File: src/rtl/pcode_addr_gen_if.sv
// Handshake/bus bundle for the pcode address NCO.
// PCODE_EPOCH_CNT_EN adds the epoch_cnt output.
interface pcode_addr_gen_if #(
  parameter int unsigned ADDR_W = 16,
  parameter int unsigned ACC_W  = 32
);
  logic              en;
  logic [ACC_W-1:0]  fcw;
  logic              fcw_we;
  logic              phase_load;
  logic [ADDR_W-1:0] phase_val;
  logic              slew_req;
  logic [7:0]        slew_chips;
  logic              slew_busy;
  logic [ADDR_W-1:0] pcode_addr;
  logic              chip_stb;
  logic              epoch;
`ifdef PCODE_EPOCH_CNT_EN
  logic [15:0]       epoch_cnt;

  modport master (
    output en, fcw, fcw_we, phase_load, phase_val, slew_req, slew_chips,
    input  slew_busy, pcode_addr, chip_stb, epoch, epoch_cnt
  );
  modport slave (
    input  en, fcw, fcw_we, phase_load, phase_val, slew_req, slew_chips,
    output slew_busy, pcode_addr, chip_stb, epoch, epoch_cnt
  );
`else
  modport master (
    output en, fcw, fcw_we, phase_load, phase_val, slew_req, slew_chips,
    input  slew_busy, pcode_addr, chip_stb, epoch
  );
  modport slave (
    input  en, fcw, fcw_we, phase_load, phase_val, slew_req, slew_chips,
    output slew_busy, pcode_addr, chip_stb, epoch
  );
`endif
endinterface

File: src/rtl/pcode_addr_gen.sv
// Code-phase NCO producing the pcode ROM chip address, with phase load and chip slew.
// Optional feature macro: PCODE_EPOCH_CNT_EN (adds epoch_cnt).
module pcode_addr_gen #(
  parameter int unsigned CODE_LEN = 20460,
  parameter int unsigned ADDR_W   = 16,
  parameter int unsigned ACC_W    = 32
) (
  input  logic             clk,
  input  logic             rst,
  pcode_addr_gen_if.slave  bus
);
  typedef enum logic {IDLE, SLEW} state_e;

  localparam int unsigned SUM_W = ADDR_W + 1;
  localparam logic [SUM_W-1:0] CODE_LEN_S = SUM_W'(CODE_LEN);

  state_e            state_q;
  logic [ACC_W-1:0]  rate_q, acc_q, acc_d;
  logic [ADDR_W-1:0] addr_q, addr_d, load_addr;
  logic [7:0]        cnt_q;
  logic              busy_q, chip_stb_q, epoch_q;
  logic              carry, wrap;
  logic [1:0]        step;
  logic [SUM_W-1:0]  addr_sum, addr_wrapped;
`ifdef PCODE_EPOCH_CNT_EN
  logic [15:0]       epoch_cnt_q;
`endif

  // Phase accumulator, address step and wrap detection
  always_comb begin
    {carry, acc_d} = {1'b0, acc_q} + {1'b0, rate_q};
    if (!bus.en) begin
      carry = 1'b0;
      acc_d = acc_q;
    end
    step         = 2'(carry) + ((state_q == SLEW) ? 2'd1 : 2'd0);
    addr_sum     = {1'b0, addr_q} + SUM_W'(step);
    wrap         = (addr_sum >= CODE_LEN_S);
    addr_wrapped = addr_sum - CODE_LEN_S;
    addr_d       = wrap ? addr_wrapped[ADDR_W-1:0] : addr_sum[ADDR_W-1:0];
    load_addr    = ({1'b0, bus.phase_val} >= CODE_LEN_S) ? '0 : bus.phase_val;
  end

  always_ff @(posedge clk or posedge rst) begin
    if (rst) begin
      state_q     <= IDLE;
      rate_q      <= '0;
      acc_q       <= '0;
      addr_q      <= '0;
      cnt_q       <= '0;
      busy_q      <= 1'b0;
      chip_stb_q  <= 1'b0;
      epoch_q     <= 1'b0;
`ifdef PCODE_EPOCH_CNT_EN
      epoch_cnt_q <= '0;
`endif
    end else begin
      if (bus.fcw_we) rate_q <= bus.fcw;
      if (bus.phase_load) begin
        // Absolute load overrides NCO advance and aborts any slew
        addr_q      <= load_addr;
        acc_q       <= '0;
        chip_stb_q  <= 1'b1;
        epoch_q     <= (load_addr == '0);
        state_q     <= IDLE;
        busy_q      <= 1'b0;
        cnt_q       <= '0;
`ifdef PCODE_EPOCH_CNT_EN
        epoch_cnt_q <= '0;
`endif
      end else begin
        acc_q      <= acc_d;
        addr_q     <= addr_d;
        chip_stb_q <= (step != 2'd0);
        epoch_q    <= wrap;
`ifdef PCODE_EPOCH_CNT_EN
        if (wrap) epoch_cnt_q <= epoch_cnt_q + 16'd1;
`endif
        case (state_q)
          IDLE: begin
            if (bus.slew_req && (bus.slew_chips != 8'd0)) begin
              state_q <= SLEW;
              cnt_q   <= bus.slew_chips;
              busy_q  <= 1'b1;
            end
          end
          SLEW: begin
            cnt_q <= cnt_q - 8'd1;
            if (cnt_q == 8'd1) begin
              state_q <= IDLE;
              busy_q  <= 1'b0;
            end
          end
          default: state_q <= IDLE;
        endcase
      end
    end
  end

  assign bus.pcode_addr = addr_q;
  assign bus.chip_stb   = chip_stb_q;
  assign bus.epoch      = epoch_q;
  assign bus.slew_busy  = busy_q;
`ifdef PCODE_EPOCH_CNT_EN
  assign bus.epoch_cnt  = epoch_cnt_q;
`endif
endmodule

File: src/flat_wrapper.sv
// flat-port wrapper written by rule: the top's interface ports become plain ports
module pcode_addr_gen_flat 
#(
  parameter int unsigned CODE_LEN = 20460,
  parameter int unsigned ADDR_W   = 16,
  parameter int unsigned ACC_W    = 32
)
  (clk, rst, bus_en, bus_fcw, bus_fcw_we, bus_phase_load, bus_phase_val, bus_slew_req, bus_slew_chips, bus_slew_busy, bus_pcode_addr, bus_chip_stb, bus_epoch);
  pcode_addr_gen_if #(.ADDR_W(ADDR_W), .ACC_W(ACC_W)) bus_i ();
  input  logic clk;
  input  logic rst;
  input wire logic [$bits(bus_i.en)-1:0] bus_en;
  input wire logic [$bits(bus_i.fcw)-1:0] bus_fcw;
  input wire logic [$bits(bus_i.fcw_we)-1:0] bus_fcw_we;
  input wire logic [$bits(bus_i.phase_load)-1:0] bus_phase_load;
  input wire logic [$bits(bus_i.phase_val)-1:0] bus_phase_val;
  input wire logic [$bits(bus_i.slew_req)-1:0] bus_slew_req;
  input wire logic [$bits(bus_i.slew_chips)-1:0] bus_slew_chips;
  output wire logic [$bits(bus_i.slew_busy)-1:0] bus_slew_busy;
  output wire logic [$bits(bus_i.pcode_addr)-1:0] bus_pcode_addr;
  output wire logic [$bits(bus_i.chip_stb)-1:0] bus_chip_stb;
  output wire logic [$bits(bus_i.epoch)-1:0] bus_epoch;
  assign bus_i.en = bus_en;
  assign bus_i.fcw = bus_fcw;
  assign bus_i.fcw_we = bus_fcw_we;
  assign bus_i.phase_load = bus_phase_load;
  assign bus_i.phase_val = bus_phase_val;
  assign bus_i.slew_req = bus_slew_req;
  assign bus_i.slew_chips = bus_slew_chips;
  assign bus_slew_busy = bus_i.slew_busy;
  assign bus_pcode_addr = bus_i.pcode_addr;
  assign bus_chip_stb = bus_i.chip_stb;
  assign bus_epoch = bus_i.epoch;
  pcode_addr_gen #(.CODE_LEN(CODE_LEN), .ADDR_W(ADDR_W), .ACC_W(ACC_W)) u_core (.clk(clk), .rst(rst), .bus(bus_i));
endmodule
File: config.mk
export PLATFORM = asap7
export DESIGN_NAME = pcode_addr_gen_flat
export DESIGN_NICKNAME = d
export VERILOG_FILES = /design/src/rtl/pcode_addr_gen_if.sv /design/src/rtl/pcode_addr_gen.sv /design/src/flat_wrapper.sv
export SDC_FILE = /design/constraint.sdc
export NUM_CORES = 1
export LEC_CHECK = 0
export ABC_AREA = 1
export BUFFER_PORTS_ARGS = -buffer_cell BUFx2_ASAP7_75t_R
export CAP_MARGIN = 15
export CORE_AREA = 1 1 15.7 15.9
export CORNER = TC
export CTS_BUF_LIST = BUFx4_ASAP7_75t_R BUFx8_ASAP7_75t_R
export DETAILED_ROUTE_END_ITERATION = 7
export DIE_AREA = 0 0 16.7 16.9
export GPL_TIMING_DRIVEN = 0
export HOLD_SLACK_MARGIN = 8.0
export PLACE_DENSITY_LB_ADDON = 0.3
export SLEW_MARGIN = 20
export SYNTH_ARGS = -nofsm -noshare
export SYNTH_HDL_FRONTEND = slang
export SYNTH_SLANG_ARGS = --single-unit
File: constraint.sdc
# times in ps, capacitances in fF
create_clock -name clk -period 730 [get_ports clk]
set_input_delay 73 -clock clk [delete_from_list [all_inputs] [get_ports clk]]
set_output_delay 73 -clock clk [all_outputs]
set_load 1 [all_outputs]
== After elaboration in Yosys (flattened, before gate mapping) ==
Cells that the tools add are included.

* Register bits: 92
* Input bits: 62
* Output and inout bits: 19

* Add/sub/neg operators: 5
* Magnitude comparators: 2
* Equal/unequal tests: 3
* Mux-type cells: 20
* Bitwise gates (word level): 1
* Reduce and logical (&&, ||, !) cells: 6

{| class="wikitable"
|+ Operator list
! cell !! count
|-
| $mux 32 || 2
|-
| $mux 16 || 3
|-
| $add 32x32->33 || 1
|-
| $add 16x2->17 || 1
|-
| $ge 17x15->1 const B || 1
|-
| $ge 16x15->1 const B || 1
|-
| $logic_not 16->1 || 1
|-
| $mux 8 || 2
|-
| $pmux 8 s2 || 1
|-
| $sub 16x15->16 const B || 1
|-
| $mux 1 || 10
|-
| $eq 8x1->1 const B || 1
|-
| $reduce_bool 8->1 || 1
|-
| $sub 8x1->8 const B || 1
|-
| $pmux 1 s2 || 2
|-
| $reduce_bool 2->1 || 2
|-
| $ne 3x2->1 const B || 1
|-
| $ne 3x3->1 const B || 1
|-
| $add 1x2->2 || 1
|-
| $reduce_and 2->1 || 1
|-
| $logic_and 1x1->1 || 1
|-
| $not 1->1 || 1
|}

== Depth between registers and ports, before layout ==
Gate-level depths: netlist of run 1.

* Depth after elaboration: 7
* Depth in mapped cells: 34

== Worst setup path after synthesis of run 1 ==
OpenSTA, ideal clock, no wires.

* Kind: reg2reg
* Start point: register u_core.rate_q[0]
* End point: register u_core.addr_q[7] (netlist: u_core.bus.pcode_addr[7])
* Setup time: 28.6 ps
* Arrival time: 736.9 ps
* Data required time: 701.4 ps
* Slack: -35.4 ps
* Stages on the path, launching flop included: 31
* Path buffers: 0
* Clock period less this slack: 765.4 ps
* Cells stage by stage: DFFASRHQNx1 NOR2x1 FAx1 NOR2x1 OA21x2 AOI21x1 OAI21x1 AOI21x1 OAI21x1 AO21x1 AO21x1 AOI21x1 NOR2x1 FAx1 INVx1 NAND2x2 NOR2x2 NAND2x2 NOR2x2 AND2x4 NAND2x2 NOR2x2 NAND2x2 NOR2x2 XOR2x2 NOR3x1 NAND3x1 NAND2x2 NAND2x1 NAND2x1 OAI21x1

* Longest elaborated chain between the ends: 7
* Elaborated cells on any way between the ends: 8

{| class="wikitable"
|+ Ends and longest elaborated chain
! element !! line !! text
|-
| start, declared || pcode_addr_gen.sv:18 || <nowiki>logic [ACC_W-1:0] rate_q, acc_q, acc_d;</nowiki>
|-
| start signal, assigned || pcode_addr_gen.sv:58 || <nowiki>if (bus.fcw_we) rate_q <= bus.fcw;</nowiki>
|-
| $add 32x32->33 (*) || pcode_addr_gen.sv:31 || <nowiki>{carry, acc_d} = {1'b0, acc_q} + {1'b0, rate_q};</nowiki>
|-
| $mux 1 (*) || pcode_addr_gen.sv:32 || <nowiki>if (!bus.en) begin</nowiki>
|-
| $add 1x2->2 (*) || pcode_addr_gen.sv:36 || <nowiki>step = 2'(carry) + ((state_q == SLEW) ? 2'd1 : 2'd0);</nowiki>
|-
| $add 16x2->17 (*) || pcode_addr_gen.sv:37 || <nowiki>addr_sum = {1'b0, addr_q} + SUM_W'(step);</nowiki>
|-
| $sub 16x15->16 or $ge 17x15->1 (tied branches) || pcode_addr_gen.sv:39, pcode_addr_gen.sv:38 ||
|-
| $mux 16 (*) || pcode_addr_gen.sv:40 || <nowiki>addr_d = wrap ? addr_wrapped[ADDR_W-1:0] : addr_sum[ADDR_W-1:0];</nowiki>
|-
| $mux 16 (*) || pcode_addr_gen.sv:59 || <nowiki>if (bus.phase_load) begin</nowiki>
|-
| end signal, assigned || pcode_addr_gen.sv:61 || <nowiki>addr_q <= load_addr;</nowiki>
|-
| end signal, assigned || pcode_addr_gen.sv:73 || <nowiki>addr_q <= addr_d;</nowiki>
|-
| end, declared || pcode_addr_gen.sv:19 || <nowiki>logic [ADDR_W-1:0] addr_q, addr_d, load_addr;</nowiki>
|}

Every way passes the cells marked *; elsewhere a longest branch is shown, timed or not.
A chain may end at the register's enable or synchronous reset.

== Worst setup path after layout of run 1 ==
* Start point: register u_core.acc_q[0]
* End point: register u_core.addr_q[2] (netlist: u_core.bus.pcode_addr[2])

* Longest elaborated chain between the ends: 7
* Elaborated cells on any way between the ends: 8

{| class="wikitable"
|+ Ends and longest elaborated chain
! element !! line !! text
|-
| start, declared || pcode_addr_gen.sv:18 ||
|-
| start signal, assigned || pcode_addr_gen.sv:48 || <nowiki>acc_q <= '0;</nowiki>
|-
| start signal, assigned || pcode_addr_gen.sv:62 || <nowiki>acc_q <= '0;</nowiki>
|-
| start signal, assigned || pcode_addr_gen.sv:72 || <nowiki>acc_q <= acc_d;</nowiki>
|-
| $add 32x32->33 (*) || pcode_addr_gen.sv:31 ||
|-
| $mux 1 (*) || pcode_addr_gen.sv:32 ||
|-
| $add 1x2->2 (*) || pcode_addr_gen.sv:36 ||
|-
| $add 16x2->17 (*) || pcode_addr_gen.sv:37 ||
|-
| $sub 16x15->16 or $ge 17x15->1 (tied branches) || pcode_addr_gen.sv:39, pcode_addr_gen.sv:38 ||
|-
| $mux 16 (*) || pcode_addr_gen.sv:40 ||
|-
| $mux 16 (*) || pcode_addr_gen.sv:59 ||
|}

Marked as above.

==> results.cfg, run 1 <==
[run_status]
status = finished with violations
violations = negative setup slack

[synthesis]
ys_top_cells_by_area = DFFASRHQNx1 (36%), NOR2x1 (8.5%), XOR2x2 (8.2%)
yosysTopAreaCellShare_pct = 36.5
ys_ff_latch = 92
async_flop_share_pct = 100
syn_area_per_cell_um2 = 0.137
yosys.cell_count.top_type = NOR2x1
ys_top_cells_by_count = NOR2x1 (93), DFFASRHQNx1 (92), AO21x1 (84)
synth_area_um2 = 95.7
yosysSeqAreaShare_pct = 36.5
synth_top_cell_by_area = DFFASRHQNx1
synth_warnings = 1
ys_types = 39
syn_inst = 697
synthFlopType = DFFASRHQNx1

[clock_tree]
root_buffer = BUFx4
cts_tree = built
clockBufferDepth = 2
htree_levels = 3
cts_made_buffers = 9
clk_pin_slew_worst_paths_ps = 28
clk_latency_ps = 66
clkSinkCount = 92

[critical_path]
crit_fanout = 5
worstSetupPathType = reg -> reg
required_ps = 790
r2r_start = u_core.acc_q[0]$_DFFE_PP0P_
slowest_stage = DFFASRHQNx1
crit_cells = 30
r2r_setup_slack_ps = -15
cp.arrival_ps = 805
start_kind = flip-flop
rr_endpoint = u_core.bus.pcode_addr[2]$_DFF_PP0_
worst-r2r-cell-count = 30
end_kind = flip-flop
worstSetupEndpoint = u_core.bus.pcode_addr[2]$_DFF_PP0_
crit_family = simple AND/OR/NAND/NOR gates
crit_start = u_core.acc_q[0]$_DFFE_PP0P_
cp_common_cell = NAND2x2
critical_path_buf_inv_count = 2
max_stage_delay_ps = 66

[min_path]
min_from = bus_fcw[11]
hold_depth = 2
hold_path_class = in -> reg

[global_route]
grt_usage_pct = 8.18
grt_pass1_vias = 6692
grt_start_max_net_pins = 33
overflow = 0
grt_pass1_wl_mm = 3.06

[power_and_ir_drop]
p_per_area_mw_per_mm2 = 4120
ir_drop_mv = 1.19
p_leak_nw = 86.1

[route]
drt-initial-drc-count = 84
post_drt_via_cell_ratio = 6.58
totalWireLength_mm = 1.86
ant_nets = 0
drcViolationCount = 0
firstDrtPassIters = 4
vias = 6926
wl_per_cell_um = 1.77

[timing]
setup_viol = 12
max_freq_ghz = 1.34
period_share_pct = 102
finalMaxSlewViolations = 0
rsz0062_at_grt = yes
tightest_slew_ps = 84.8
finalWorstSetupSlack_ps = -14.7
maxSlewHeadroom_pct = 73.5
min_period_ps = 745
hold_viol_final = 0
fin_skew_ps = 4.69

[die]
ioPinCount = 81
fp.coreArea_um2 = 213
die_w_um = 16.7
initial_utilization_pct = 44.8
die_h_um = 16.9
die_area_um2 = 282
rows = 54

[placed_design]
placed_area_um2 = 109
dp_hpwl_mm = 1.39
place.gp.congestion = 0.538
place_ws_ps = -107
portBuffers = 78

[flow_run]
drv_cap = 0

[cells_and_area]
layout-drive-gt1-share_pct = 34.9
area_growth_pct = 22.1
diodes = 0
nNetsFinal = 1003
finish.instance_area_um2 = 117
-- placed cells by master (no fill, tap or decap), types with 15 or more instances in the layout --
master       Yosys  final
AND2x2          42     42
AO21x1          84     83
AOI21x1         34     34
BUFx2           18     97
BUFx3            0     56
DFFASRHQNx1     92     92
INVx1           66     65
NAND2x1         35     33
NOR2x1          93     91
OA21x2          15     15
OAI21x1         39     39
OAI22x1         25     25
OR3x1           16     16
TIEHIx1          1     92
XNOR2x2         15     15
XOR2x2          49     49
-- layer usage --
layer / track usage, % / up-vias / routed length [um]
M1: - / 2715 / -
M2: 19.1 / 3854 / 754
M3: 16.7 / 292 / 931
M4: 1.38 / 65 / 109
M5: 2.63 / 0 / 62
M6: 0 / 0 / 0
M7: 0 / - / 0
-- power breakdown --
| part | internal (W) | switching (W) | total (W) |
|---|---|---|---|
| Sequential | 0.000139 | 0.0000241 | 0.000163 |
| Clock | 0.0000401 | 0.0000509 | 0.0000910 |
| Combinational | 0.000114 | 0.000114 | 0.000227 |
-- kinds of logic after synthesis --
group,count (synthesis),share of synthesized area [%]
simple gates,227,22.1
flops,92,36.5
xor+xnor,65,10.9
other cells,1,0.0457
buf+inv,92,4.98
compound gates,218,25.1
fa+ha+maj,2,0.427
-- metrics by stage --
| step | hold slack (ps) | total power [W] | utilization (%) | setup TNS, ps | std cells |
|---|---|---|---|---|---|
| floorplan | 56.9 | 0.000346 | - | -322 | 788 |
| global placement | 61.4 | 0.000374 | 50.8 | -1304 | 974 |
| detailed placement | 61.5 | 0.000377 | 51.3 | -1353 | 977 |
| CTS | 18.4 | 0.000480 | 54.1 | -139 | 1036 |
| global route | 16.2 | 0.000500 | 54.7 | -573 | 1052 |
| finish | 21.3 | 0.000482 | 54.7 | -127 | 1052 |
-- final cells by class --
cell class | instances | area [um^2]
clock inverter | 3 | 0.233
clock buffer | 13 | 1.55
fill | 1193 | 96.6
sequential | 92 | 34.9
tap | 108 | 3.15
multi-input combinational | 512 | 56.2
timing repair buffer | 140 | 11.9
tie | 92 | 4.02
buffer | 18 | 1.31
inverter | 74 | 3.48
-- registers in the layout, summed over array words and instances, names as in the netlist --
name and count:
u_core.acc_q 32, u_core.cnt_q 8, u_core.rate_q 32, u_core.bus.chip_stb 1
u_core.bus.epoch 1, u_core.bus.slew_busy 1, u_core.bus.pcode_addr 16, u_core.state_q 1
-- what timing repair did --
action	4_1_cts	5_1_grt
pin swaps	30	35
hold buffers	1	0
resized for setup	5	1
endpoints found under the setup margin	15	15
setup buffers	42	16
endpoints found under the hold margin	8	0
-- worst min path at each step --
stage	slack (ps)	endpoint
after global routing	16	u_core.rate_q[2]$_DFFE_PP0P_
after detailed placement	61	u_core.cnt_q[6]$_DFFE_PP0P_
final	21	u_core.rate_q[11]$_DFFE_PP0P_
after floorplan	57	u_core.cnt_q[6]$_DFFE_PP0P_
after CTS	18	u_core.rate_q[11]$_DFFE_PP0P_
after global placement	61	u_core.cnt_q[6]$_DFFE_PP0P_
Note: power is estimated with default switching activity, not from simulation.
==> inputs of run 2 (changes only) <==
--- a/config.mk
+++ b/config.mk
@@ -5,14 +5,15 @@
 export SDC_FILE = /design/constraint.sdc
 export NUM_CORES = 1
 export LEC_CHECK = 0
-export ABC_AREA = 1
 export BUFFER_PORTS_ARGS = -buffer_cell BUFx2_ASAP7_75t_R
 export CAP_MARGIN = 15
-export CORE_AREA = 1 1 15.7 15.9
+export CELL_PAD_IN_SITES_DETAIL_PLACEMENT = 0
+export CELL_PAD_IN_SITES_GLOBAL_PLACEMENT = 2
+export CORE_AREA = 1 1 17.8 18
 export CORNER = TC
 export CTS_BUF_LIST = BUFx4_ASAP7_75t_R BUFx8_ASAP7_75t_R
 export DETAILED_ROUTE_END_ITERATION = 7
-export DIE_AREA = 0 0 16.7 16.9
+export DIE_AREA = 0 0 18.8 19
 export GPL_TIMING_DRIVEN = 0
 export HOLD_SLACK_MARGIN = 8.0
 export PLACE_DENSITY_LB_ADDON = 0.3
==> results.cfg, run 2 <==
[run_status]
status = completed

[critical_path]
crit_family = simple AND/OR/NAND/NOR gates
start_kind = flip-flop
end_kind = flip-flop
worstPathCellList = NOR2x1, FAx1, MAJx2, MAJx2, OA211x2, OAI21x1, OA211x2, OR3x1, AO21x1, AND2x2, FAx1, OR4x1, NOR2x1, OR5x1, AO21x1, AND3x2, OA21x2, OR5x1, XNOR2x1, AO21x2
critical_path_buf_inv_count = 0
slowest_stage = DFFASRHQNx1
max_stage_delay_ps = 70
cp.arrival_ps = 762
crit_fanout = 4
required_ps = 783
worstSetupPathType = reg -> reg

[power_and_ir_drop]
intPower_w = 0.000357
total_power_w = 0.000591
combPwrFrac_pct = 55.4
p_sw_w = 0.000234
swShare_pct = 39.5
clockPowerShare_pct = 15.0
seqPwrFrac_pct = 29.7
p_leak_nw = 85.1
p_per_area_mw_per_mm2 = 4950
ir_drop_mv = 1.35

[synthesis]
synth_area_um2 = 103
synth_top_cell_by_area = DFFASRHQNx1
ys_top_cells_by_area = DFFASRHQNx1 (34%), XOR2x2 (6.9%), OA21x2 (6.7%)
yosysTopAreaCellShare_pct = 34.0
async_flop_share_pct = 100
syn_area_per_cell_um2 = 0.138
ys_types = 40
yosys.cell_count.top_type = DFFASRHQNx1
synth_warnings = 1
synthFlopType = DFFASRHQNx1
yosysSeqAreaShare_pct = 34.0
ys_ff_latch = 92
ys_top_cells_by_count = DFFASRHQNx1 (92), OA21x2 (67), NAND2x1 (62)
syn_inst = 741

[global_route]
grt_pass1_vias = 6754
overflow = 0
grt_pass1_wl_mm = 3.42
grt_start_max_net_pins = 42
grt_usage_pct = 7.49

[clock_tree]
ctsResizeCount = 0
clkSinkCount = 92
htree_levels = 3
cts_made_buffers = 9
clk_pin_slew_worst_paths_ps = 31
clockBufferDepth = 2
clk_latency_ps = 68
cts_tree = built
root_buffer = BUFx4

[min_path]
hold_path_class = in -> reg

[placed_design]
dp_hpwl_mm = 1.66
place.gp.congestion = 0.526
portBuffers = 79
dp.cells = 1037

[route]
totalWireLength_mm = 2.16
drt-initial-drc-count = 110
drcViolationCount = 0
wl_per_cell_um = 2.04
ant_nets = 0
firstDrtPassIters = 3
post_drt_via_cell_ratio = 6.88
vias = 7309

[cells_and_area]
diodes = 0
finish.utilization_pct = 42.6
final_common_cell = BUFx2
layout-drive-gt1-share_pct = 43.0
nNetsFinal = 998
fin_cells = 1063
fillCellCount = 1522
area_growth_pct = 16.4
final_cell_mix = BUFx2 (117), DFFASRHQNx1 (92), TIEHIx1 (92)

[die]
die_area_um2 = 357
initial_utilization_pct = 36.6
die_h_um = 19
die_w_um = 18.8
fp.coreArea_um2 = 280
ioPinCount = 81
rows = 62

[timing]
finalMaxSlewViolations = 0
min_period_ps = 709
tightest_slew_ps = 125
fin_skew_ps = 4.85
max_freq_ghz = 1.41
setup_viol = 0
period_share_pct = 97.1
hold_viol_final = 0
maxSlewHeadroom_pct = 60.9
rsz0062_at_grt = no

[flow_run]
drv_cap = 0
==> run 2: changes by cell type after synthesis, sizes merged, moves of 19 or more <==
cell   before  now
INV        74   49
OAI21      39   17
BUF        18   47
NOR2       97   20
AND3       10   41
MAJ         0   28
AO21       85   36
OR2         3   30
NAND2      43   62
OA21       15   67
==> run 2: power by group through the flow <==
stage | logic [W] | clock network, W | registers, W
global route | 0.000344 | 0.0000946 | 0.000178
CTS | 0.000327 | 0.0000907 | 0.000176
detailed placement | 0.000325 | 0 | 0.000180
global placement | 0.000323 | 0 | 0.000180
floorplan | 0.000289 | 0 | 0.000176
finish | 0.000327 | 0.0000885 | 0.000175
==> run 2: cell families (layout without fill, tap and decap cells) <==
logic type	count (synthesis)	count (layout)	share of synthesized area, %
buf+inv	96	203	5.74
other cells	1	92	0.0427
simple gates	243	243	21.7
compound gates	205	205	22.9
fa+ha+maj	30	30	3.98
xor+xnor	74	74	11.6
flops	92	92	34.0
==> run 2: through the flow <==
stage               setup TNS (ps)  cell area (um^2)  setup slack, ps  hold WS, ps
floorplan                        0               107             41.9         62.6
global placement             -50.0               116            -17.2         64.9
detailed placement           -40.6               117            -14.7         65.2
CTS                              0               119            0.932         19.0
global route                     0               119            0.256         15.8
finish                           0               119             21.0         21.1
==> run 2: what timing repair did <==
| action | 4_1_cts | 5_1_grt |
|---|---|---|
| endpoints found under the hold margin | 15 | 0 |
| hold buffers | 1 | 0 |
| endpoints found under the setup margin | 6 | 7 |
| setup buffers | 3 | 6 |
| pin swaps | 0 | 5 |
==> run 2: worst paths after layout <==
kind	from	endpoint	slack, ps	cells past startpoint
max in group asynchronous	rst	u_core.acc_q[23]$_DFFE_PP0P_	586	5
setup reg to reg	u_core.rate_q[0]$_DFFE_PP0P_	u_core.bus.pcode_addr[10]$_DFF_PP0_	21	20
min in group asynchronous	rst	u_core.bus.pcode_addr[12]$_DFF_PP0_	23	3
hold reg to reg	u_core.acc_q[17]$_DFFE_PP0P_	u_core.acc_q[17]$_DFFE_PP0P_	64	1
setup / recovery	u_core.rate_q[0]$_DFFE_PP0P_	u_core.bus.pcode_addr[10]$_DFF_PP0_	21	20
hold / removal	bus_fcw[20]	u_core.rate_q[20]$_DFFE_PP0P_	21	2
==> run 2: final cells by class <==
| class | count | area, um^2 | area share (%) |
|---|---|---|---|
| multi-input cells | 552 | 61.7 | 51.7 |
| flip-flops and latches | 92 | 34.9 | 29.2 |
| repair buffers | 91 | 7.49 | 6.28 |
| tie cells | 92 | 4.02 | 3.37 |
| plain buffers | 47 | 3.75 | 3.14 |
| well taps | 124 | 3.62 | 3.03 |
| inverters | 49 | 2.19 | 1.83 |
| clock buffers | 11 | 1.20 | 1.00 |
| clock inverters | 5 | 0.437 | 0.367 |
==> run 2: layer usage <==
| layer | track usage [%] | wire length, um |
|---|---|---|
| M6 | 0 | 0 |
| M3 | 14.4 | 1020 |
| M2 | 18.7 | 963 |
| M7 | 0 | 0 |
| M5 | 1.71 | 44 |
| M4 | 1.97 | 141 |
